Note: the PDK is modified. The flow below ran on IHP SG13G2 with a modified .lib file, in which the cells' delays, pin capacitances and power were randomly rescaled. The results are therefore not those of the original IHP SG13G2. The other PDK files (.lef, .gds, wire RC) are unchanged.

<file path="config.mk">
export PLATFORM = ihp-sg13g2
export DESIGN_NAME = sdram_arbiter_flat
export DESIGN_NICKNAME = d
export VERILOG_FILES = /design/src/rtl/sdram_arbiter_if.sv /design/src/rtl/sdram_arbiter.sv /design/src/flat_wrapper.sv
export SDC_FILE = /design/constraint.sdc
export NUM_CORES = 1
export LEC_CHECK = 0
export BUFFER_PORTS_ARGS = -buffer_cell sg13g2_buf_2
export CORE_MARGIN = 20
export CORE_UTILIZATION = 42
export DETAILED_ROUTE_END_ITERATION = 12
export LIB_FILES = /design/modified/sg13g2_stdcell_typ_1p20V_25C.lib
export PLACE_DENSITY = 0.93
export SLEW_MARGIN = 5
export SYNTH_ARGS = -nofsm -noshare
export SYNTH_HDL_FRONTEND = slang
export SYNTH_SLANG_ARGS = --single-unit
export TNS_END_PERCENT = 1
</file>
<file path="constraint.sdc">
create_clock -name sdram_clk -period 1.1 [get_ports sdram_clk]
set_clock_uncertainty 0.2 [all_clocks]
set_input_delay 0.22 -clock sdram_clk [delete_from_list [all_inputs] [get_ports sdram_clk]]
set_output_delay 0.22 -clock sdram_clk [all_outputs]
set_load 0.005 [all_outputs]
</file>
<file path="src/rtl/sdram_arbiter_if.sv">
// Command-bus bundle between the SDRAM sub-modules (slave side) and the arbiter (master side).
interface sdram_arbiter_if #(
  parameter int ADDR_BITS = 12,
  parameter int BA_BITS   = 2
);
  logic                 init_done;
  logic [3:0]           init_cmd;
  logic [ADDR_BITS-1:0] init_addr;
  logic                 aref_req, aref_done, aref_en;
  logic [3:0]           aref_cmd;
  logic [ADDR_BITS-1:0] aref_addr;
  logic                 wr_req, wr_done, wr_en;
  logic [3:0]           wr_cmd;
  logic [ADDR_BITS-1:0] wr_addr;
  logic [BA_BITS-1:0]   wr_ba;
  logic                 rd_req, rd_done, rd_en;
  logic [3:0]           rd_cmd;
  logic [ADDR_BITS-1:0] rd_addr;
  logic [BA_BITS-1:0]   rd_ba;
  logic [3:0]           sdram_cmd;
  logic [ADDR_BITS-1:0] sdram_addr;
  logic [BA_BITS-1:0]   sdram_ba;
  logic [2:0]           arb_state;

  modport master (
    input  init_done, init_cmd, init_addr,
    input  aref_req, aref_done, aref_cmd, aref_addr,
    input  wr_req, wr_done, wr_cmd, wr_addr, wr_ba,
    input  rd_req, rd_done, rd_cmd, rd_addr, rd_ba,
    output aref_en, wr_en, rd_en,
    output sdram_cmd, sdram_addr, sdram_ba, arb_state
  );

  modport slave (
    output init_done, init_cmd, init_addr,
    output aref_req, aref_done, aref_cmd, aref_addr,
    output wr_req, wr_done, wr_cmd, wr_addr, wr_ba,
    output rd_req, rd_done, rd_cmd, rd_addr, rd_ba,
    input  aref_en, wr_en, rd_en,
    input  sdram_cmd, sdram_addr, sdram_ba, arb_state
  );
endinterface

</file>
<file path="src/rtl/sdram_arbiter.sv">
// SDRAM command-bus arbiter: refresh > write > read, grant held until done.
// Define SDRAM_ARB_RR_EN to alternate write/read when both request together.
module sdram_arbiter #(
  parameter int         ADDR_BITS = 12,
  parameter int         BA_BITS   = 2,
  parameter logic [3:0] NOP_CMD   = 4'b0111
) (
  input logic           sdram_clk,
  input logic           rst_n,
  sdram_arbiter_if.master bus
);

  typedef enum logic [2:0] {
    INIT  = 3'd0,
    ARBIT = 3'd1,
    AREF  = 3'd2,
    WRITE = 3'd3,
    READ  = 3'd4
  } state_t;

  state_t state, nxt;
  logic   aref_pend;
  logic   prefer_rd;

`ifdef SDRAM_ARB_RR_EN
  logic last_wr;

  always_ff @(posedge sdram_clk or negedge rst_n)
    if (!rst_n)                           last_wr <= 1'b0;
    else if (state == ARBIT && nxt == WRITE) last_wr <= 1'b1;
    else if (state == ARBIT && nxt == READ)  last_wr <= 1'b0;

  assign prefer_rd = last_wr;
`else
  assign prefer_rd = 1'b0;
`endif

  always_ff @(posedge sdram_clk or negedge rst_n)
    if (!rst_n) state <= INIT;
    else        state <= nxt;

  always_comb begin
    nxt = state;
    case (state)
      INIT:  if (bus.init_done) nxt = ARBIT;
      ARBIT: begin
        if (aref_pend || bus.aref_req)                     nxt = AREF;
        else if (bus.wr_req && !(bus.rd_req && prefer_rd)) nxt = WRITE;
        else if (bus.rd_req)                               nxt = READ;
      end
      AREF:  if (bus.aref_done) nxt = ARBIT;
      WRITE: if (bus.wr_done)   nxt = ARBIT;
      READ:  if (bus.rd_done)   nxt = ARBIT;
      default: nxt = INIT;
    endcase
  end

  // Clear only happens out of ARBIT, so clear beats a coincident request there;
  // a request seen during AREF itself re-arms for another refresh.
  always_ff @(posedge sdram_clk or negedge rst_n)
    if (!rst_n)                             aref_pend <= 1'b0;
    else if (state == ARBIT && nxt == AREF) aref_pend <= 1'b0;
    else if (bus.aref_req && state != INIT) aref_pend <= 1'b1;

  always_ff @(posedge sdram_clk or negedge rst_n)
    if (!rst_n) begin
      bus.aref_en <= 1'b0;
      bus.wr_en   <= 1'b0;
      bus.rd_en   <= 1'b0;
    end else begin
      bus.aref_en <= (state == ARBIT) && (nxt == AREF);
      bus.wr_en   <= (state == ARBIT) && (nxt == WRITE);
      bus.rd_en   <= (state == ARBIT) && (nxt == READ);
    end

  // Output mux is gated by rst_n so the pins idle while reset is held.
  always_comb begin
    bus.sdram_cmd  = NOP_CMD;
    bus.sdram_addr = '0;
    bus.sdram_ba   = '0;
    if (rst_n) begin
      case (state)
        INIT:  begin bus.sdram_cmd = bus.init_cmd; bus.sdram_addr = bus.init_addr; end
        AREF:  begin bus.sdram_cmd = bus.aref_cmd; bus.sdram_addr = bus.aref_addr; end
        WRITE: begin
          bus.sdram_cmd  = bus.wr_cmd;
          bus.sdram_addr = bus.wr_addr;
          bus.sdram_ba   = bus.wr_ba;
        end
        READ:  begin
          bus.sdram_cmd  = bus.rd_cmd;
          bus.sdram_addr = bus.rd_addr;
          bus.sdram_ba   = bus.rd_ba;
        end
        default: ;
      endcase
    end
  end

  assign bus.arb_state = state;

endmodule

</file>
<file path="src/flat_wrapper.sv">
// flat-port wrapper written by rule: the top's interface ports become plain ports
module sdram_arbiter_flat 
#(
  parameter int         ADDR_BITS = 12,
  parameter int         BA_BITS   = 2,
  parameter logic [3:0] NOP_CMD   = 4'b0111
)
  (sdram_clk, rst_n, bus_init_done, bus_init_cmd, bus_init_addr, bus_aref_req, bus_aref_done, bus_aref_cmd, bus_aref_addr, bus_wr_req, bus_wr_done, bus_wr_cmd, bus_wr_addr, bus_wr_ba, bus_rd_req, bus_rd_done, bus_rd_cmd, bus_rd_addr, bus_rd_ba, bus_aref_en, bus_wr_en, bus_rd_en, bus_sdram_cmd, bus_sdram_addr, bus_sdram_ba, bus_arb_state);
  sdram_arbiter_if #(.ADDR_BITS(ADDR_BITS), .BA_BITS(BA_BITS)) bus_i ();
  input logic sdram_clk;
  input logic rst_n;
  input wire logic [$bits(bus_i.init_done)-1:0] bus_init_done;
  input wire logic [$bits(bus_i.init_cmd)-1:0] bus_init_cmd;
  input wire logic [$bits(bus_i.init_addr)-1:0] bus_init_addr;
  input wire logic [$bits(bus_i.aref_req)-1:0] bus_aref_req;
  input wire logic [$bits(bus_i.aref_done)-1:0] bus_aref_done;
  input wire logic [$bits(bus_i.aref_cmd)-1:0] bus_aref_cmd;
  input wire logic [$bits(bus_i.aref_addr)-1:0] bus_aref_addr;
  input wire logic [$bits(bus_i.wr_req)-1:0] bus_wr_req;
  input wire logic [$bits(bus_i.wr_done)-1:0] bus_wr_done;
  input wire logic [$bits(bus_i.wr_cmd)-1:0] bus_wr_cmd;
  input wire logic [$bits(bus_i.wr_addr)-1:0] bus_wr_addr;
  input wire logic [$bits(bus_i.wr_ba)-1:0] bus_wr_ba;
  input wire logic [$bits(bus_i.rd_req)-1:0] bus_rd_req;
  input wire logic [$bits(bus_i.rd_done)-1:0] bus_rd_done;
  input wire logic [$bits(bus_i.rd_cmd)-1:0] bus_rd_cmd;
  input wire logic [$bits(bus_i.rd_addr)-1:0] bus_rd_addr;
  input wire logic [$bits(bus_i.rd_ba)-1:0] bus_rd_ba;
  output wire logic [$bits(bus_i.aref_en)-1:0] bus_aref_en;
  output wire logic [$bits(bus_i.wr_en)-1:0] bus_wr_en;
  output wire logic [$bits(bus_i.rd_en)-1:0] bus_rd_en;
  output wire logic [$bits(bus_i.sdram_cmd)-1:0] bus_sdram_cmd;
  output wire logic [$bits(bus_i.sdram_addr)-1:0] bus_sdram_addr;
  output wire logic [$bits(bus_i.sdram_ba)-1:0] bus_sdram_ba;
  output wire logic [$bits(bus_i.arb_state)-1:0] bus_arb_state;
  assign bus_i.init_done = bus_init_done;
  assign bus_i.init_cmd = bus_init_cmd;
  assign bus_i.init_addr = bus_init_addr;
  assign bus_i.aref_req = bus_aref_req;
  assign bus_i.aref_done = bus_aref_done;
  assign bus_i.aref_cmd = bus_aref_cmd;
  assign bus_i.aref_addr = bus_aref_addr;
  assign bus_i.wr_req = bus_wr_req;
  assign bus_i.wr_done = bus_wr_done;
  assign bus_i.wr_cmd = bus_wr_cmd;
  assign bus_i.wr_addr = bus_wr_addr;
  assign bus_i.wr_ba = bus_wr_ba;
  assign bus_i.rd_req = bus_rd_req;
  assign bus_i.rd_done = bus_rd_done;
  assign bus_i.rd_cmd = bus_rd_cmd;
  assign bus_i.rd_addr = bus_rd_addr;
  assign bus_i.rd_ba = bus_rd_ba;
  assign bus_aref_en = bus_i.aref_en;
  assign bus_wr_en = bus_i.wr_en;
  assign bus_rd_en = bus_i.rd_en;
  assign bus_sdram_cmd = bus_i.sdram_cmd;
  assign bus_sdram_addr = bus_i.sdram_addr;
  assign bus_sdram_ba = bus_i.sdram_ba;
  assign bus_arb_state = bus_i.arb_state;
  sdram_arbiter #(.ADDR_BITS(ADDR_BITS), .BA_BITS(BA_BITS), .NOP_CMD(NOP_CMD)) u_core (.sdram_clk(sdram_clk), .rst_n(rst_n), .bus(bus_i));
endmodule
</file>
<file path="ihp-sg13g2_excerpts/config.mk">
# From ihp-sg13g2/config.mk (excerpt)
# The design's config.mk overrides what is set with ?=.
export DONT_USE_CELLS += \
sg13g2_lgcp_1 \
sg13g2_sighold \
sg13g2_slgcp_1 \
sg13g2_dfrbp_2
export IO_PLACER_V ?= Metal2
export IO_PLACER_H ?= Metal3
export MIN_ROUTING_LAYER    ?= Metal2
export MAX_ROUTING_LAYER    ?= Metal5
</file>
<file path="ihp-sg13g2_excerpts/tech.lef">
# From ihp-sg13g2/lef/sg13g2_tech.lef (excerpt)
LAYER Metal1
  TYPE ROUTING ;
  DIRECTION HORIZONTAL ;
  PITCH 0.42 ;
  WIDTH 0.16 ;
END Metal1
LAYER Metal2
  TYPE ROUTING ;
  DIRECTION VERTICAL ;
  PITCH 0.48 ;
  WIDTH 0.20 ;
END Metal2
LAYER Metal3
  TYPE ROUTING ;
  DIRECTION HORIZONTAL ;
  PITCH 0.42 ;
  WIDTH 0.20 ;
END Metal3
LAYER Metal4
  TYPE ROUTING ;
  DIRECTION VERTICAL ;
  PITCH 0.48 ;
  WIDTH 0.20 ;
END Metal4
LAYER Metal5
  TYPE ROUTING ;
  DIRECTION HORIZONTAL ;
  PITCH 0.42 ;
  WIDTH 0.20 ;
END Metal5
# From ihp-sg13g2/lef/sg13g2_stdcell.lef (excerpt)
SITE CoreSite
  CLASS CORE ;
  SIZE 0.48 BY 3.78 ;
END CoreSite
</file>
<file path="ihp-sg13g2_excerpts/setRC.tcl">
# From ihp-sg13g2/setRC.tcl (excerpt)
# kohm/um and pF/um, for estimates until the routed wires are extracted.
set_layer_rc -layer Metal2 -resistance 2.53519E-03 -capacitance 1.69121E-04
set_layer_rc -layer Metal3 -resistance 1.54329E-03 -capacitance 1.82832E-04
set_layer_rc -layer Metal4 -resistance 6.31424E-04 -capacitance 1.66454E-04
set_layer_rc -layer Metal5 -resistance 6.84051E-04 -capacitance 8.57431E-05
set_wire_rc -signal -resistance 2.07259E-03 -capacitance 1.73072E-04
set_wire_rc -clock -resistance 2.48603E-03 -capacitance 1.44812E-04
</file>
<file path="ihp-sg13g2_excerpts/modified/cells.lib">
/* modified .lib (not the original values) */
/* An excerpt, not the whole library; the values are the modified ones that the flow read. It holds,
   for a selection of cell families, the type with the most instances after synthesis of the first
   run. It also covers part of the worst setup path after layout of the first run. Delay tables are
   given for some arcs of that path, cut to the rows and columns near its slews and loads. Of an
   arc's conditions, only those that set its delay on the path are kept. The other tables are
   samples, cut to their first index points. Other cells, attributes and tables are omitted. */
/* /design/modified/sg13g2_stdcell_typ_1p20V_25C.lib (modified) */
library (sg13g2_stdcell_typ_1p20V_25C) {
  delay_model : table_lookup;
  capacitive_load_unit (1,pf);
  leakage_power_unit : "1pW";
  time_unit : "1ns";
  voltage_unit : "1V";
  input_threshold_pct_fall : 50;
  input_threshold_pct_rise : 50;
  nom_voltage : 1.2;
  output_threshold_pct_fall : 50;
  output_threshold_pct_rise : 50;
  slew_lower_threshold_pct_fall : 20;
  slew_lower_threshold_pct_rise : 20;
  slew_upper_threshold_pct_fall : 80;
  slew_upper_threshold_pct_rise : 80;
  power_lut_template (POWER_7x7ds1) {
    variable_1 : input_transition_time;
    variable_2 : total_output_net_capacitance;
  }
  lu_table_template (TIMING_DELAY_7x7ds1) {
    variable_1 : input_net_transition;
    variable_2 : total_output_net_capacitance;
  }
  power_lut_template (passive_POWER_7x1ds1) {
    variable_1 : input_transition_time;
  }
  cell (sg13g2_a22oi_1) {
    area : 10.8486;
    cell_leakage_power : 172.193;
    pin (Y) {
      direction : "output";
      function : "!((A1*A2)+(B1*B2))";
      timing () {
        related_pin : "A2";
        timing_sense : negative_unate;
        timing_type : combinational;
        when : "(A1 * B1)";
        cell_fall (TIMING_DELAY_7x7ds1) {
          index_1 ("0.0186, 0.0966, 0.174");
          index_2 ("0.001, 0.0234");
          values ( \
            "0.0595102, 0.176323", \
            "0.0966425, 0.222241", \
            "0.121904, 0.262413" \
          );
        }
      }
    }
    pin (A1) {
      direction : "input";
      capacitance : 0.00276221;
      rise_capacitance : 0.00274171;
      fall_capacitance : 0.00278272;
    }
    pin (A2) {
      direction : "input";
      capacitance : 0.00275516;
      rise_capacitance : 0.00280088;
      fall_capacitance : 0.00270945;
    }
    pin (B1) {
      direction : "input";
      capacitance : 0.0027037;
      rise_capacitance : 0.00282579;
      fall_capacitance : 0.00258162;
    }
    pin (B2) {
      direction : "input";
      capacitance : 0.0026837;
      rise_capacitance : 0.00274012;
      fall_capacitance : 0.00262728;
    }
  }
  cell (sg13g2_and2_1) {
    area : 9.072;
    cell_leakage_power : 165.132;
    pin (X) {
      direction : "output";
      function : "(A*B)";
    }
    pin (A) {
      direction : "input";
      capacitance : 0.00269511;
      rise_capacitance : 0.00269703;
      fall_capacitance : 0.00269318;
    }
    pin (B) {
      direction : "input";
      capacitance : 0.00268829;
      rise_capacitance : 0.00274487;
      fall_capacitance : 0.0026317;
    }
  }
  cell (sg13g2_and2_2) {
    area : 10.8864;
    pin (X) {
      direction : "output";
      function : "(A*B)";
      timing () {
        related_pin : "A";
        timing_sense : positive_unate;
        timing_type : combinational;
        cell_rise (TIMING_DELAY_7x7ds1) {
          index_1 ("0.0186, 0.0966");
          index_2 ("0.001, 0.0468");
          values ( \
            "0.0804391, 0.156709", \
            "0.116073, 0.193168" \
          );
        }
      }
    }
    pin (A) {
      direction : "input";
      capacitance : 0.00269096;
      rise_capacitance : 0.0026952;
      fall_capacitance : 0.00268671;
    }
    pin (B) {
      direction : "input";
      capacitance : 0.00270641;
      rise_capacitance : 0.00276809;
      fall_capacitance : 0.00264473;
    }
  }
  cell (sg13g2_buf_2) {
    area : 9.072;
    pin (X) {
      direction : "output";
      function : "A";
      timing () {
        related_pin : "A";
        timing_sense : positive_unate;
        timing_type : combinational;
        cell_rise (TIMING_DELAY_7x7ds1) {
          index_1 ("0.0186, 0.0966, 0.174");
          index_2 ("0.001, 0.0468");
          values ( \
            "0.0549469, 0.123678", \
            "0.0916382, 0.161429", \
            "0.115378, 0.18662" \
          );
        }
      }
    }
    pin (A) {
      direction : "input";
      capacitance : 0.00256687;
      rise_capacitance : 0.00260974;
      fall_capacitance : 0.00252401;
    }
  }
  cell (sg13g2_buf_8) {
    area : 23.5872;
    cell_leakage_power : 1288.4;
    pin (X) {
      direction : "output";
      function : "A";
    }
    pin (A) {
      direction : "input";
      capacitance : 0.00839446;
      rise_capacitance : 0.00853467;
      fall_capacitance : 0.00825427;
    }
  }
  cell (sg13g2_dfrbpq_1) {
    area : 48.9888;
    cell_leakage_power : 1209.92;
    pin (Q) {
      direction : "output";
      function : "IQ";
    }
    pin (CLK) {
      direction : "input";
      capacitance : 0.00285277;
      rise_capacitance : 0.00305843;
      fall_capacitance : 0.00261283;
      internal_power () {
        rise_power (passive_POWER_7x1ds1) {
          index_1 ("0.0186, 0.0966");
          values ( \
            "0.00762229, 0.00735574" \
          );
        }
      }
    }
    pin (D) {
      direction : "input";
      capacitance : 0.00146221;
      rise_capacitance : 0.00145182;
      fall_capacitance : 0.00147261;
    }
    pin (RESET_B) {
      direction : "input";
      capacitance : 0.00523926;
      rise_capacitance : 0.00524949;
      fall_capacitance : 0.00523073;
    }
    ff (IQ,IQN) {
      clear : "RESET_B'";
      clocked_on : "CLK";
      next_state : "D";
    }
  }
  cell (sg13g2_dfrbpq_2) {
    area : 50.8032;
    pin (Q) {
      direction : "output";
      function : "IQ";
      timing () {
        related_pin : "CLK";
        timing_sense : non_unate;
        timing_type : rising_edge;
        cell_rise (TIMING_DELAY_7x7ds1) {
          index_1 ("0.0186, 0.0966");
          index_2 ("0.001, 0.0468");
          values ( \
            "0.144032, 0.205751", \
            "0.176324, 0.238035" \
          );
        }
      }
    }
    pin (CLK) {
      direction : "input";
      capacitance : 0.00286243;
      rise_capacitance : 0.00306844;
      fall_capacitance : 0.00262208;
    }
    pin (D) {
      direction : "input";
      capacitance : 0.00146598;
      rise_capacitance : 0.00145573;
      fall_capacitance : 0.00147624;
    }
    pin (RESET_B) {
      direction : "input";
      capacitance : 0.00528464;
      rise_capacitance : 0.00529531;
      fall_capacitance : 0.00527575;
    }
    ff (IQ,IQN) {
      clear : "RESET_B'";
      clocked_on : "CLK";
      next_state : "D";
    }
  }
  cell (sg13g2_inv_1) {
    area : 5.4432;
    cell_leakage_power : 104.585;
    pin (Y) {
      direction : "output";
      function : "!(A)";
      timing () {
        related_pin : "A";
        timing_sense : negative_unate;
        timing_type : combinational;
        cell_rise (TIMING_DELAY_7x7ds1) {
          index_1 ("0.0186, 0.0966, 0.174");
          index_2 ("0.001, 0.0234, 0.039");
          values ( \
            "0.0238551, 0.0984804, 0.148639", \
            "0.0462067, 0.14776, 0.199917", \
            "0.0573728, 0.186795, 0.245035" \
          );
        }
      }
    }
    pin (A) {
      direction : "input";
      capacitance : 0.00306817;
      rise_capacitance : 0.00312354;
      fall_capacitance : 0.00301281;
    }
  }
  cell (sg13g2_mux2_1) {
    area : 18.144;
    cell_leakage_power : 359.655;
    pin (X) {
      direction : "output";
      function : "(!S*A0)+(S*A1)";
      timing () {
        related_pin : "A0";
        timing_sense : positive_unate;
        timing_type : combinational;
        cell_rise (TIMING_DELAY_7x7ds1) {
          index_1 ("0.0186, 0.0966");
          index_2 ("0.001, 0.0234, 0.039");
          values ( \
            "0.101869, 0.192928, 0.250164", \
            "0.147661, 0.239148, 0.296509" \
          );
        }
      }
    }
    pin (A0) {
      direction : "input";
      capacitance : 0.00316983;
      rise_capacitance : 0.00321823;
      fall_capacitance : 0.00312141;
    }
    pin (A1) {
      direction : "input";
      capacitance : 0.00328846;
      rise_capacitance : 0.00333667;
      fall_capacitance : 0.00324024;
    }
    pin (S) {
      direction : "input";
      capacitance : 0.00575735;
      rise_capacitance : 0.00581011;
      fall_capacitance : 0.00570459;
    }
  }
  cell (sg13g2_nand3b_1) {
    area : 12.7008;
    cell_leakage_power : 166.81;
    pin (Y) {
      direction : "output";
      function : "!(!A_N*B*C)";
      timing () {
        related_pin : "A_N";
        timing_sense : positive_unate;
        timing_type : combinational;
        cell_rise (TIMING_DELAY_7x7ds1) {
          index_1 ("0.0186, 0.0966");
          index_2 ("0.001, 0.0234, 0.039");
          values ( \
            "0.0538097, 0.11711, 0.159575", \
            "0.0865801, 0.150501, 0.193109" \
          );
        }
      }
      internal_power () {
        related_pin : "C";
        rise_power (POWER_7x7ds1) {
          index_1 ("0.0186, 0.0966");
          index_2 ("0.001, 0.0234, 0.039");
          values ( \
            "0.0023711, 0.00238761, 0.00235306", \
            "0.00217289, 0.00228692, 0.00227035" \
          );
        }
      }
    }
    pin (A_N) {
      direction : "input";
      capacitance : 0.00235591;
      rise_capacitance : 0.00238767;
      fall_capacitance : 0.00232415;
    }
    pin (B) {
      direction : "input";
      capacitance : 0.00315148;
      rise_capacitance : 0.00326352;
      fall_capacitance : 0.00303942;
    }
    pin (C) {
      direction : "input";
      capacitance : 0.00316923;
      rise_capacitance : 0.00329782;
      fall_capacitance : 0.00304064;
    }
  }
  cell (sg13g2_nor2_1) {
    area : 7.2576;
    cell_leakage_power : 167.505;
    pin (Y) {
      direction : "output";
      function : "!(A+B)";
      timing () {
        related_pin : "A";
        timing_sense : negative_unate;
        timing_type : combinational;
        cell_rise (TIMING_DELAY_7x7ds1) {
          index_1 ("0.0186, 0.0966");
          index_2 ("0.001, 0.0234, 0.039");
          values ( \
            "0.0348168, 0.143521, 0.218038", \
            "0.0544568, 0.169353, 0.24412" \
          );
        }
      }
    }
    pin (A) {
      direction : "input";
      capacitance : 0.00304068;
      rise_capacitance : 0.00301218;
      fall_capacitance : 0.00306918;
    }
    pin (B) {
      direction : "input";
      capacitance : 0.00291906;
      rise_capacitance : 0.00299277;
      fall_capacitance : 0.00284534;
    }
  }
  cell (sg13g2_o21ai_1) {
    area : 9.072;
    cell_leakage_power : 229.218;
    pin (Y) {
      direction : "output";
      function : "!((A1+A2)*B1)";
      timing () {
        related_pin : "A2";
        timing_sense : negative_unate;
        timing_type : combinational;
        cell_rise (TIMING_DELAY_7x7ds1) {
          index_1 ("0.0186, 0.0966");
          index_2 ("0.001, 0.0234, 0.039");
          values ( \
            "0.083047, 0.307237, 0.459705", \
            "0.124814, 0.357829, 0.510797" \
          );
        }
      }
      internal_power () {
        related_pin : "B1";
        rise_power (POWER_7x7ds1) {
          index_1 ("0.0186, 0.0966, 0.174");
          index_2 ("0.001, 0.0234");
          values ( \
            "0.00122556, 0.00159721", \
            "0.00111457, 0.0014264", \
            "0.00122187, 0.00132172" \
          );
        }
      }
    }
    pin (A1) {
      direction : "input";
      capacitance : 0.0028321;
      rise_capacitance : 0.00290991;
      fall_capacitance : 0.00275429;
    }
    pin (A2) {
      direction : "input";
      capacitance : 0.0028061;
      rise_capacitance : 0.00296313;
      fall_capacitance : 0.00264907;
    }
    pin (B1) {
      direction : "input";
      capacitance : 0.00269609;
      rise_capacitance : 0.00277168;
      fall_capacitance : 0.0026205;
    }
  }
  cell (sg13g2_or2_1) {
    area : 9.072;
    cell_leakage_power : 191.875;
    pin (X) {
      direction : "output";
      function : "(A+B)";
      timing () {
        related_pin : "A";
        timing_sense : positive_unate;
        timing_type : combinational;
        cell_rise (TIMING_DELAY_7x7ds1) {
          index_1 ("0.0186, 0.0966");
          index_2 ("0.001, 0.0234, 0.039");
          values ( \
            "0.047348, 0.102766, 0.13925", \
            "0.0785655, 0.134424, 0.170952" \
          );
        }
      }
    }
    pin (A) {
      direction : "input";
      capacitance : 0.00241938;
      rise_capacitance : 0.00241011;
      fall_capacitance : 0.00242863;
    }
    pin (B) {
      direction : "input";
      capacitance : 0.00225118;
      rise_capacitance : 0.00230198;
      fall_capacitance : 0.00220036;
    }
  }
}
</file>
# results with the modified .lib
## After elaboration in Yosys (flattened, before gate mapping)

Index checks and enable logic that the tools add are counted.

| operators by class | value |
|---|---|
| equal/unequal tests | 7 |
| muxes and demuxes | 16 |
| reduce and logical (&&, ||, !) cells | 8 |

Operators by type and width:

| kind | number |
|---|---|
| case mux 12 bit (4 select lines) | 1 |
| 2-to-1 mux 3 bit | 7 |
| case mux 4 bit (4 select lines) | 1 |
| case mux 3 bit (5 select lines) | 1 |
| == test 3 x 2 -> 1 bit, second input constant | 4 |
| 2-to-1 mux 12 bit | 1 |
| == test 3 bit, second input constant | 2 |
| logical AND 1 bit | 4 |
| 2-to-1 mux 4 bit | 1 |
| case mux 2 bit (2 select lines) | 1 |
| == test 3 x 1 -> 1 bit, second input constant | 1 |
| logical NOT 3 bit | 1 |
| nonzero test 3 bit | 1 |
| 2-to-1 mux 1 bit | 2 |
| 2-to-1 mux 2 bit | 1 |
| nonzero test 2 bit | 1 |
| logical OR 1 bit | 1 |

| word-level totals | value |
|---|---|
| register bits after elaboration | 7 |
| bits of input ports | 77 |
| word-level logic and storage cells | 36 |

## Logic depth before layout (Yosys ltp)

Gate-level depths: netlist of the first run.

| logic depth | value |
|---|---|
| word-level depth | 7 |
| gate-level depth with buffers | 6 |
| mapped depth without buffers | 3 |

## Worst setup path before layout of the first run

Ideal clock, no wire load.

| path | value |
|---|---|
| path type | register to output |
| from | register u_core.state[0], in the netlist u_core.bus.arb_state[0] |
| to | output bus_sdram_addr[10] |
| data arrival time | 686 ps |
| required time | 680 ps |
| path slack | -6 ps |
| stages on the path, launching flop included | 6 |
| cells stage by stage | dfrbpq_1 > buf_16 > nor2_2 > buf_8 > a22oi_1 > o21ai_1 |

| on the way | value |
|---|---|
| longest elaborated chain between the ends | 3 |

Ends and longest elaborated chain:

| what | line | RTL |
|---|---|---|
| from (decl) | sdram_arbiter.sv:21 | `state_t state, nxt;` |
| from (signal assigned) | sdram_arbiter.sv:40 | `else state <= nxt;` |
| == test 3 bit, or another cell as far along | sdram_arbiter.sv:82 | `case (state)` |
| case mux 12 bit (4 select lines) (*) | sdram_arbiter.sv:82 |  |
| 2-to-1 mux 12 bit (*) | sdram_arbiter.sv:81 | `if (rst_n) begin` |
| to (decl) | flat_wrapper.sv:33 | `output wire logic [$bits(bus_i.sdram_addr)-1:0] bus_sdram_addr;` |

Mark *: on every way between the ends. The rest lies on a longest branch, timed or not.

## Worst setup path in the final report of the first run

| path | value |
|---|---|
| from | register u_core.state[1], in the netlist u_core.bus.arb_state[1] |
| to | output bus_sdram_addr[9] |

Same word-level chain as after synthesis.

## The excerpt's cells in the synthesized netlist of the first run

Instances and area:

| cell type | number | total area (µm²) |
|---|---|---|
| nand3b_1 | 27 | 342.9 |
| o21ai_1 | 22 | 199.6 |
| a22oi_1 | 17 | 184.4 |
| dfrbpq_1 | 7 | 342.9 |
| nor2_1 | 7 | 50.8 |
| buf_8 | 6 | 141.5 |
| buf_2 | 5 | 45.4 |
| inv_1 | 3 | 16.3 |
| mux2_1 | 2 | 36.3 |
| and2_1 | 2 | 18.1 |
| or2_1 | 1 | 9.1 |
| types not in the excerpt (13) | 45 | 517.1 |
| total | 144 | 1904.5 |

## Slew, load and delay along the final worst setup path of the first run

Loads are pin plus wire capacitance. Wire resistance can move a delay away from a plain table lookup.

| start of the path | value |
|---|---|
| path type | register to output |
| clock arrival at the launching flip-flop | 0.1450 ns |

Arcs:

| cell type | pins | transitions | input wire delay (ns) | slew at the input (ns) | load capacitance (pF) | arc delay (ns) | arrival at the output (ns) |
|---|---|---|---|---|---|---|---|
| dfrbpq_2 | CLK->Q | rise->rise | 0.0000 | 0.0460 | 0.0446 | 0.2137 | 0.3588 |
| and2_2 | A->X | rise->rise | 0.0004 | 0.0862 | 0.0188 | 0.1410 | 0.5002 |
| buf_2 | A->X | rise->rise | 0.0002 | 0.0544 | 0.0200 | 0.1004 | 0.6008 |
| a22oi_1 | A2->Y | rise->fall | 0.0004 | 0.0505 | 0.0055 | 0.0988 | 0.6999 |
| o21ai_1 | A2->Y | fall->rise | 0.0001 | 0.0727 | 0.0033 | 0.1352 | 0.8352 |
| buf_2 | A->X | rise->rise | 0.0000 | 0.1069 | 0.0099 | 0.1084 | 0.9436 |

| at the end point | value |
|---|---|
| data arrival time | 0.9438 ns |
| required time | 0.6800 ns |
| path slack | -0.2638 ns |

# results with the modified .lib
==> impl_summary.txt, run 1 <==
----------------------------------------------------
[Power]
  Total power draw ... about 0.0019 W
  Part of the total power dissipated in combinational logic ... 0.747
  Power density relative to cell area ... 627 mW/mm^2
  Standby leakage power ... ~190 nW
  Clock share of power ... 0.052
  IR drop worst, VDD ... slightly below 7 mV
  Sw Share ... 0.413
  Register share of total power ... 0.201
  Power spent charging and discharging nets ... roughly 0.00080 W
  Internal Dissipation ... 0.00114 W

[Setup path]
  Cell type with the highest occurrence count on the critical path ... buf_2
  Kind of capture point of the worst setup path ... primary output
  Slack of the worst reg-to-reg path ... -0.01 ns
  Arrival time reported for the critical path endpoint ... roughly 0.94 ns
  Critical path's largest stage delay ... around 0.21 ns
  Biggest fanout along the worst timing path ... 7
  Required @ worst endpoint ... a little under 0.7 ns
  Gate family responsible for the most delay along the worst path ... compound AO/OA/AOI/OAI gates
  Critical path class ... reg -> out
  Series of cell instances along the critical path ... and2_2 -> buf_2 -> a22oi_1 -> o21ai_1 -> buf_2
  Depth of the worst register-to-register path ... 5
  Combined buffer and inverter count along the critical path ... 2
  Critical-path top delay cell ... dfrbpq_2
  Worst R2R Start ... u_core.bus.arb_state[2]
  Critical Path Source Type ... flop
  Terminus of the critical flop-to-flop path ... u_core.bus.wr_en

[STA]
  RSZ-0062 raised after global routing ... true
  Slew at the pin closest to its max-slew limit ... ~0.18 ns
  Number of setup violations in the final report ... 19
  Worst Setup Slack, final ... -0.264 ns
  Shortest clock period the worst path allows after layout ... 1.36 ns
  Final max-slew violation count ... 0
  F_max ... 0.733 GHz
  Pins over their fanout limit ... 0
  Worst relative slew slack ... 0.927
  Sum of negative setup slack ... -4.11 ns
  Fin crit share ... 1.24
  Final Hold Vio Count ... 0

[Routing]
  Ratio of routed vias to standard cells ... between 5 and 6
  Number of design-rule violations left by the first detailed-router iteration ... 85
  Per-cell routed wire length ... about 26 um
  Post-route ant nets ... 0
  First-pass iteration count of the detailed router ... 4
  Number of vias in the routed layout ... around 1600
  DRC violation count after routing ... 0
  Final wirelength ... between 7000 and 8000 um

[Placed design]
  Detailed placement HPWL ... 5980 um
  Number of I/O port buffers ... 100
  Number of cells after detailed placement ... around 270
  Routability cong. ... 0.609
  Worst setup slack before clock tree synthesis ... -0.134 ns

[Outcome]
  Violations in the final reports ... setup timing
  Result of the run ... finished, violations left

[Synthesis]
  Synthesized instance count ... approximately 140
  Largest area contributor in the synthesized netlist ... dfrbpq_1
  Number of warnings printed during yosys synthesis ... 1
  Biggest area contributors in the synthesized netlist ... dfrbpq_1 (18%), nand3b_1 (18%), o21ai_1 (10%)
  Number of distinct library cell variants in the gate-level netlist after synthesis ... 24
  Top cells by count, synth ... nand3b_1 (27), o21ai_1 (22), a22oi_1 (17)
  Post-synth net total ... 221
  Top flip-flop cell by instance count after synthesis ... dfrbpq_1
  Post-synthesis area per instance ... 13.2 um^2
  Share of synthesized area occupied by flip-flops and latches ... 0.180
  Post-synth top area share ... 0.180
  Synthesized area ... 0.00191 mm^2
  Post-synthesis sequential element count ... 7
  Cell with the most instances after synthesis ... nand3b_1

[Clocking]
  Number of H-tree levels ... 1
  Root buf cell ... buf_2
  Clock latency reported for the late side of the worst-skew pair ... approximately 0.15 ns
  Worst-path clk slew ... 0.05 ns
  TritonCTS Sinks ... 7
  TritonCTS clock tree ... built
  Cts bufs inserted ... 3
  Worst-case clock buffer depth ... 2

[Finish]
  Post-synthesis to final-layout area growth ... 62.6%
  Number of nets at the end of the flow ... 347
  Final non-filler cell total ... 269
  Fraction of final layout cells sized beyond drive strength 1 ... 0.520
  Antenna diode count ... 0
  Utilization after layout ... 0.722

[Global route]
  Pin count of the biggest net entering global routing ... 9
  GRT Overall Usage ... 0.0814
  Initial antenna violation count ... 0
  Number of global-route vias before repair ... 1536
  First-pass GRT wire length ... 10100 um
  Total grt overflow ... 0

[Die]
  # Taps ... 0
  Starting density of the core ... 0.444
  Die Span X ... 107 um
  Area of the core region ... 0.00429 mm^2
  Die outline area ... 0.0115 mm^2
  Die Height ... between 100 and 150 um
  Total number of placement rows ... 17
  Boundary Pins ... around 100

[Hold path]
  Worst hold path startpoint ... bus_rd_req
  Worst Hold Depth ... 3
  Worst min path class ... in -> reg
  Endpoint, Worst Hold ... u_core.bus.rd_en

[Run]
  Max Cap Viol ... 0

----------------------------------------------------
worst reg2reg max path, stage by stage, from the launching register on:
cell	delay [ns]
dfrbpq_2	0.20
buf_8	0.09
buf_8	0.07
mux2_1	0.22
a221oi_1	0.18
nor3_1	0.05
area by class of cell:
| class | instances | area [um^2] |
|---|---|---|
| fill | 209 | 1190 |
| clock buffer | 3 | 27.2 |
| timing repair buffer | 135 | 1390 |
| inverter | 3 | 16.3 |
| clock inverter | 1 | 5.44 |
| sequential | 7 | 348 |
| multi-input combinational | 120 | 1310 |
repair_timing:
action,in CTS,in global routing
pin swaps,7,9
cloned,0,0
hold buffers,0,0
setup endpoints to repair,21,22
resized for setup,14,13
setup buffers,0,0
routing by layer:
metal,part of all wire,track usage,vias up,routed length (um)
Metal1,-,-,786,-
Metal2,0.53,0.211,700,3780
Metal3,0.42,0.126,65,2990
Metal4,0.045,0,0,320
Metal5,0,0,-,0
cells in the final DEF (no fill, tap or decap), types with 7 or more instances in the layout:
master      n
a21o_1     13
a22oi_1    17
buf_1      10
buf_2     112
buf_8      11
nand3b_1   27
nor2_1      7
o21ai_1    22
registers in the layout, summed over array words and instances, names as in the netlist:
| signal | flops |
|---|---|
| u_core.bus.rd_en | 1 |
| u_core.bus.aref_en | 1 |
| u_core.aref_pend | 1 |
| u_core.bus.wr_en | 1 |
| u_core.bus.arb_state | 3 |
stage by stage:
| step | hold WS (ns) | instance area (um^2) |
|---|---|---|
| floorplan | 0.0665 | 1910 |
| finish | 0.0491 | 3100 |
| global route | 0.0340 | 3100 |
| detailed placement | 0.0932 | 2920 |
| global placement | 0.0872 | 2920 |
| CTS | 0.0415 | 3030 |
power groups by stage:
| stage | clock network (W) | registers (W) | logic, W |
|---|---|---|---|
| after floorplan | 0 | 0.000373 | 0.000860 |
| after global routing | 0.000121 | 0.000397 | 0.00158 |
| final | 0.000100 | 0.000391 | 0.00145 |
| after global placement | 0 | 0.000370 | 0.00124 |
| after CTS | 0.000102 | 0.000382 | 0.00136 |
| after detailed placement | 0 | 0.000375 | 0.00128 |
worst max-delay path by stage:
stage                                        from            endpoint  slack [ns]  depth (start not counted)
after global routing      u_core.bus.arb_state[1]   bus_sdram_addr[9]       -0.34                          5
after CTS                 u_core.bus.arb_state[1]   bus_sdram_addr[9]       -0.26                          5
after detailed placement  u_core.bus.arb_state[1]  bus_sdram_addr[10]       -0.13                          5
after global placement                      rst_n   bus_sdram_addr[2]        -0.1                          6
final                     u_core.bus.arb_state[1]   bus_sdram_addr[9]       -0.26                          5
after floorplan           u_core.bus.arb_state[1]   bus_sdram_addr[0]       0.004                          5
logic make-up after synthesis:
family / share of synthesized area
flops: 0.180
compound gates: 0.315
simple gates: 0.340
mux: 0.0191
buf+inv: 0.146
Note: power is estimated with default switching activity, not from simulation.
==> inputs of run 2 (changes only) <==
- clock period: 1.1 -> 1.5 ns (I/O delays scaled with it)
# results with the modified .lib
==> impl_summary.txt, run 2 (synthesis results as in run 1) <==
----------------------------------------------------
[Outcome]
  Result of the run ... complete, no violations

[Die]
  Die Height ... 107 um
  Die Span X ... 107 um
  Total number of placement rows ... 17
  Die outline area ... between 0.01 and 0.015 mm^2
  Boundary Pins ... slightly above 100
  # Taps ... 0
  Area of the core region ... around 0.0043 mm^2
  Starting density of the core ... 0.444

[Power]
  Part of the total power dissipated in combinational logic ... 0.718
  Total power draw ... about 0.0013 W
  Register share of total power ... 0.225
  Power density relative to cell area ... ~450 mW/mm^2
  Sw Share ... 0.430
  Standby leakage power ... 202 nW
  Power spent charging and discharging nets ... 0.000543 W
  IR drop worst, VDD ... 6.09 mV
  Internal Dissipation ... 0.000719 W
  Clock share of power ... 0.057

[Clocking]
  Clock latency reported for the late side of the worst-skew pair ... 0.14 ns
  Worst-case clock buffer depth ... 2
  Root buf cell ... buf_2
  Number of H-tree levels ... 1
  Worst-path clk slew ... 0.04 ns
  Cts bufs inserted ... 3
  TritonCTS Sinks ... 7
  TritonCTS clock tree ... built

[STA]
  Final max-slew violation count ... 0
  Worst hold-check slack ... 0.110 ns
  Worst relative slew slack ... 0.923
  RSZ-0062 raised after global routing ... true
  Shortest clock period the worst path allows after layout ... between 1 and 1.5 ns
  Slew at the pin closest to its max-slew limit ... 0.194 ns
  F_max ... 0.686 GHz
  Fin crit share ... 0.971
  Final Hold Vio Count ... 0
  Number of setup violations in the final report ... 0
  Pins over their fanout limit ... 0

[Routing]
  Final wirelength ... 6590 um
  Ratio of routed vias to standard cells ... between 5 and 6
  First-pass iteration count of the detailed router ... 4
  Number of design-rule violations left by the first detailed-router iteration ... 68
  Post-route ant nets ... 0
  DRC violation count after routing ... 0
  Per-cell routed wire length ... 25.1 um
  Number of vias in the routed layout ... 1430

[Placed design]
  Number of cells after detailed placement ... about 250
  Routability cong. ... 0.595
  Detailed placement HPWL ... 5700 um
  Number of I/O port buffers ... 100
  Post-Place Cell Area ... 0.00273 mm^2

[Setup path]
  Kind of capture point of the worst setup path ... primary output
  Arrival time reported for the critical path endpoint ... 0.96 ns
  Required @ worst endpoint ... 1.00 ns
  Worst setup path startpoint ... u_core.bus.arb_state[0]
  Biggest fanout along the worst timing path ... 8
  Slack of the worst reg-to-reg path ... 0.38 ns
  Critical Path Source Type ... flop
  Depth of the worst register-to-register path ... 4
  Terminus of the critical flop-to-flop path ... u_core.bus.wr_en
  Worst R2R Start ... u_core.bus.arb_state[2]
  Critical path class ... reg -> out

[Finish]
  Fraction of final layout cells sized beyond drive strength 1 ... 0.471
  Final non-filler cell total ... roughly 260
  Number of nets at the end of the flow ... 341
  Max FFs per register ... 3
  Post-synthesis to final-layout area growth ... 48.9%
  Commonest non-fill, non-tap cell in the layout ... buf_2
  Commonest non-fill, non-tap cells in the layout ... buf_2 (114), nand3b_1 (27), o21ai_1 (22)
  Antenna diode count ... 0
  Layout Cell Area excl Fill ... 0.00284 mm^2

[Run]
  Max Cap Viol ... 0

[Global route]
  GRT Overall Usage ... 0.0770
  Initial antenna violation count ... 0
  Pin count of the biggest net entering global routing ... 9
  Number of global-route vias before repair ... 1394
  Total grt overflow ... 0
  First-pass GRT wire length ... 9400 um

[Hold path]
  Endpoint, Worst Hold ... u_core.bus.rd_en
  Worst min path class ... in -> reg
  Worst hold path startpoint ... bus_rd_req
  Worst Hold Depth ... 3

----------------------------------------------------
[run 2: cell type report]
class	instances	area [um^2]
Fill cell	250	1450
Multi-Input combinational cell	120	1290
Timing Repair Buffer	129	1150
Sequential cell	7	348
Clock buffer	3	27.2
Inverter	3	16.3
Clock inverter	1	5.44
[run 2: power groups by stage]
stage / sequential (W) / clock (W) / combinational [W]
after floorplan: 0.000272 / 0 / 0.000630
after global placement: 0.000280 / 0 / 0.000820
after detailed placement: 0.000283 / 0 / 0.000845
after CTS: 0.000284 / 0.0000745 / 0.000857
after global routing: 0.000294 / 0.0000805 / 0.00100
final: 0.000284 / 0.0000726 / 0.000906
[run 2: per-stage QoR]
stage	util	setup TNS (ns)	worst slack [ns]
after floorplan	-	0	0.312
after global placement	0.637	0	0.105
after detailed placement	0.637	0	0.0721
after CTS	0.647	-0.0389	-0.0178
after global routing	0.661	-0.181	-0.0332
final	0.661	0	0.0430
[run 2: worst max-delay path by stage]
stage                                    end  slack, ns  depth (start not counted)
after floorplan           bus_sdram_addr[10]       0.31                          4
after global placement     bus_sdram_addr[6]       0.10                          6
after detailed placement  bus_sdram_addr[10]       0.07                          5
after CTS                 bus_sdram_addr[10]      -0.02                          5
after global routing      bus_sdram_addr[10]      -0.03                          5
final                      bus_sdram_addr[2]       0.04                          5
[run 2: timing repair]
action                                  4_1_cts  5_1_grt
endpoints found under the setup margin       17       18
hold buffers                                  0        0
setup buffers                                 0        5
pin swaps                                     0        3
resized for setup                             7        9
[run 2: per-layer routing]
metal,vias to the layer above,track usage,routed length [um]
Metal2,618,0.202,3770
Metal3,39,0.117,2710
Metal1,773,-,-
Metal5,-,0,0
Metal4,0,0,108
[run 2: worst max-delay path: stages, from the launching register on]
cell and delay, ns:
dfrbpq_2 0.20, and2_2 0.13, buf_2 0.11, a22oi_1 0.11, o21ai_1 0.15, buf_2 0.11
==> inputs of run 3 (changes only) <==
- CORE_UTILIZATION: 42 -> 45
- PLACE_DENSITY: 0.93 -> 0.95
- clock period: 1.5 -> 1.85 ns (I/O delays scaled with it)
# results with the modified .lib
==> impl_summary.txt, run 3 (synthesis results as in run 1) <==
----------------------------------------------------
[Outcome]
  Result of the run ... complete, no violations

[Die]
  Total number of placement rows ... 16
  Starting density of the core ... 0.486
  Boundary Pins ... 101
  # Taps ... 0
  Die Span X ... 105 um
  Area of the core region ... 0.00392 mm^2
  Die outline area ... about 0.011 mm^2
  Die Height ... 105 um

[Routing]
  Number of design-rule violations left by the first detailed-router iteration ... 82
  Ratio of routed vias to standard cells ... 5.69
  Number of vias in the routed layout ... 1446
  Final wirelength ... 6590 um
  DRC violation count after routing ... 0
  Per-cell routed wire length ... between 20 and 30 um
  First-pass iteration count of the detailed router ... 4
  Post-route ant nets ... 0

[Placed design]
  Detailed placement HPWL ... between 5000 and 6000 um
  Number of cells after detailed placement ... 250
  Routability cong. ... 0.616
  Number of I/O port buffers ... 100

[Global route]
  Number of global-route vias before repair ... 1354
  Initial antenna violation count ... 0
  Pin count of the biggest net entering global routing ... 9
  Total grt overflow ... 0
  GRT Overall Usage ... 0.0793
  First-pass GRT wire length ... 9450 um

[Hold path]
  Worst min path class ... reg -> reg

[STA]
  RSZ-0062 raised after global routing ... false
  Pins over their fanout limit ... 0
  Sum of negative setup slack ... 0 ns
  Worst relative slew slack ... 0.933
  Number of setup violations in the final report ... 0
  Shortest clock period the worst path allows after layout ... 1.75 ns
  Fin crit share ... 0.945
  Slew at the pin closest to its max-slew limit ... 0.168 ns
  Final Hold Vio Count ... 0
  Final max-slew violation count ... 0
  F_max ... 0.572 GHz
  Worst hold-check slack ... 0.118 ns

[Setup path]
  Biggest fanout along the worst timing path ... 8
  Critical path class ... reg -> out
  Gate family responsible for the most delay along the worst path ... compound AO/OA/AOI/OAI gates
  Critical Path Source Type ... flop
  Critical-path top delay cell ... dfrbpq_1
  Series of cell instances along the critical path ... and2_1 -> buf_1 -> a22oi_1 -> o21ai_1 -> buf_2
  Critical path's largest stage delay ... ~0.24 ns
  Arrival time reported for the critical path endpoint ... 1.18 ns
  Required @ worst endpoint ... ~1.3 ns
  Kind of capture point of the worst setup path ... primary output
  Combined buffer and inverter count along the critical path ... 2

[Finish]
  Final non-filler cell total ... 254
  Number of nets at the end of the flow ... between 300 and 400
  Utilization after layout ... 0.696
  Max FFs per register ... 3
  Commonest non-fill, non-tap cells in the layout ... buf_2 (103), nand3b_1 (27), o21ai_1 (22)
  Antenna diode count ... 0
  Fraction of final layout cells sized beyond drive strength 1 ... 0.421
  Final-layout fill cell count ... around 210
  Sequential standard cell area ... 343 um^2
  Multi-input logic area ... between 0.001 and 0.0015 mm^2
  Commonest non-fill, non-tap cell in the layout ... buf_2
  Post-synthesis to final-layout area growth ... 43.2%

[Run]
  Max Cap Viol ... 0

[Power]
  IR drop worst, VDD ... 3.22 mV
  Standby leakage power ... 171 nW
  Power density relative to cell area ... 352 mW/mm^2

[Clocking]
  Hold buffer count at cts ... 0
  Worst-path clk slew ... 0.04 ns
  Number of H-tree levels ... 1
  TritonCTS Sinks ... 7
  Clock latency reported for the late side of the worst-skew pair ... 0.14 ns
  Root buf cell ... buf_2
  Setup bufs post-CTS ... 0
  TritonCTS clock tree ... built
  Number of gates resized after CTS ... 0
  Worst-case clock buffer depth ... 2
  Cts bufs inserted ... 3

----------------------------------------------------
[run 3: cell type report]
class,count,area share
inverter,3,0.00598
timing repair buffer,120,0.386
clock buffer,3,0.00997
sequential,7,0.126
multi-input combinational,120,0.471
clock inverter,1,0.00199
[run 3: per-layer routing]
layer | wire length [um] | global-route usage | up-vias
Metal2 | 3690 | 0.222 | 643
Metal1 | - | - | 758
Metal3 | 2720 | 0.110 | 45
Metal4 | 182 | 0 | 0
Metal5 | 0 | 0 | -
[run 3: path summary, 6_finish.rpt]
kind,from,to,slack [ns],cells after the start
hold / removal,u_core.aref_pend,u_core.aref_pend,0.12,2
hold reg to reg,u_core.aref_pend,u_core.aref_pend,0.12,2
max in group asynchronous,rst_n,u_core.bus.arb_state[2],1.02,2
setup reg to reg,u_core.bus.arb_state[2],u_core.bus.wr_en,0.48,5
min in group asynchronous,rst_n,u_core.bus.arb_state[1],0.22,1
setup / recovery,u_core.bus.arb_state[0],bus_sdram_addr[8],0.10,5
[run 3: worst register-to-register path: stages (launching register included)]
cell	delay, ns
dfrbpq_1	0.20
buf_1	0.18
buf_1	0.18
mux2_1	0.27
a221oi_1	0.20
nor3_1	0.05
[run 3: stage by stage]
step / total power (W) / instance area [um^2] / setup WS, ns
final: 0.000959 / 2730 / 0.101
after global placement: 0.000886 / 2700 / 0.304
after global routing: 0.00104 / 2730 / 0.0161
after CTS: 0.000957 / 2730 / 0.115
after detailed placement: 0.000898 / 2700 / 0.267
after floorplan: 0.000732 / 1910 / 0.522
[run 3: power breakdown]
| part | total [W] | switching (W) | internal, W |
|---|---|---|---|
| Combinational | 0.000674 | 0.000356 | 0.000318 |
| Sequential | 0.000227 | 0.0000356 | 0.000192 |
| Clock | 0.0000578 | 0.0000314 | 0.0000263 |
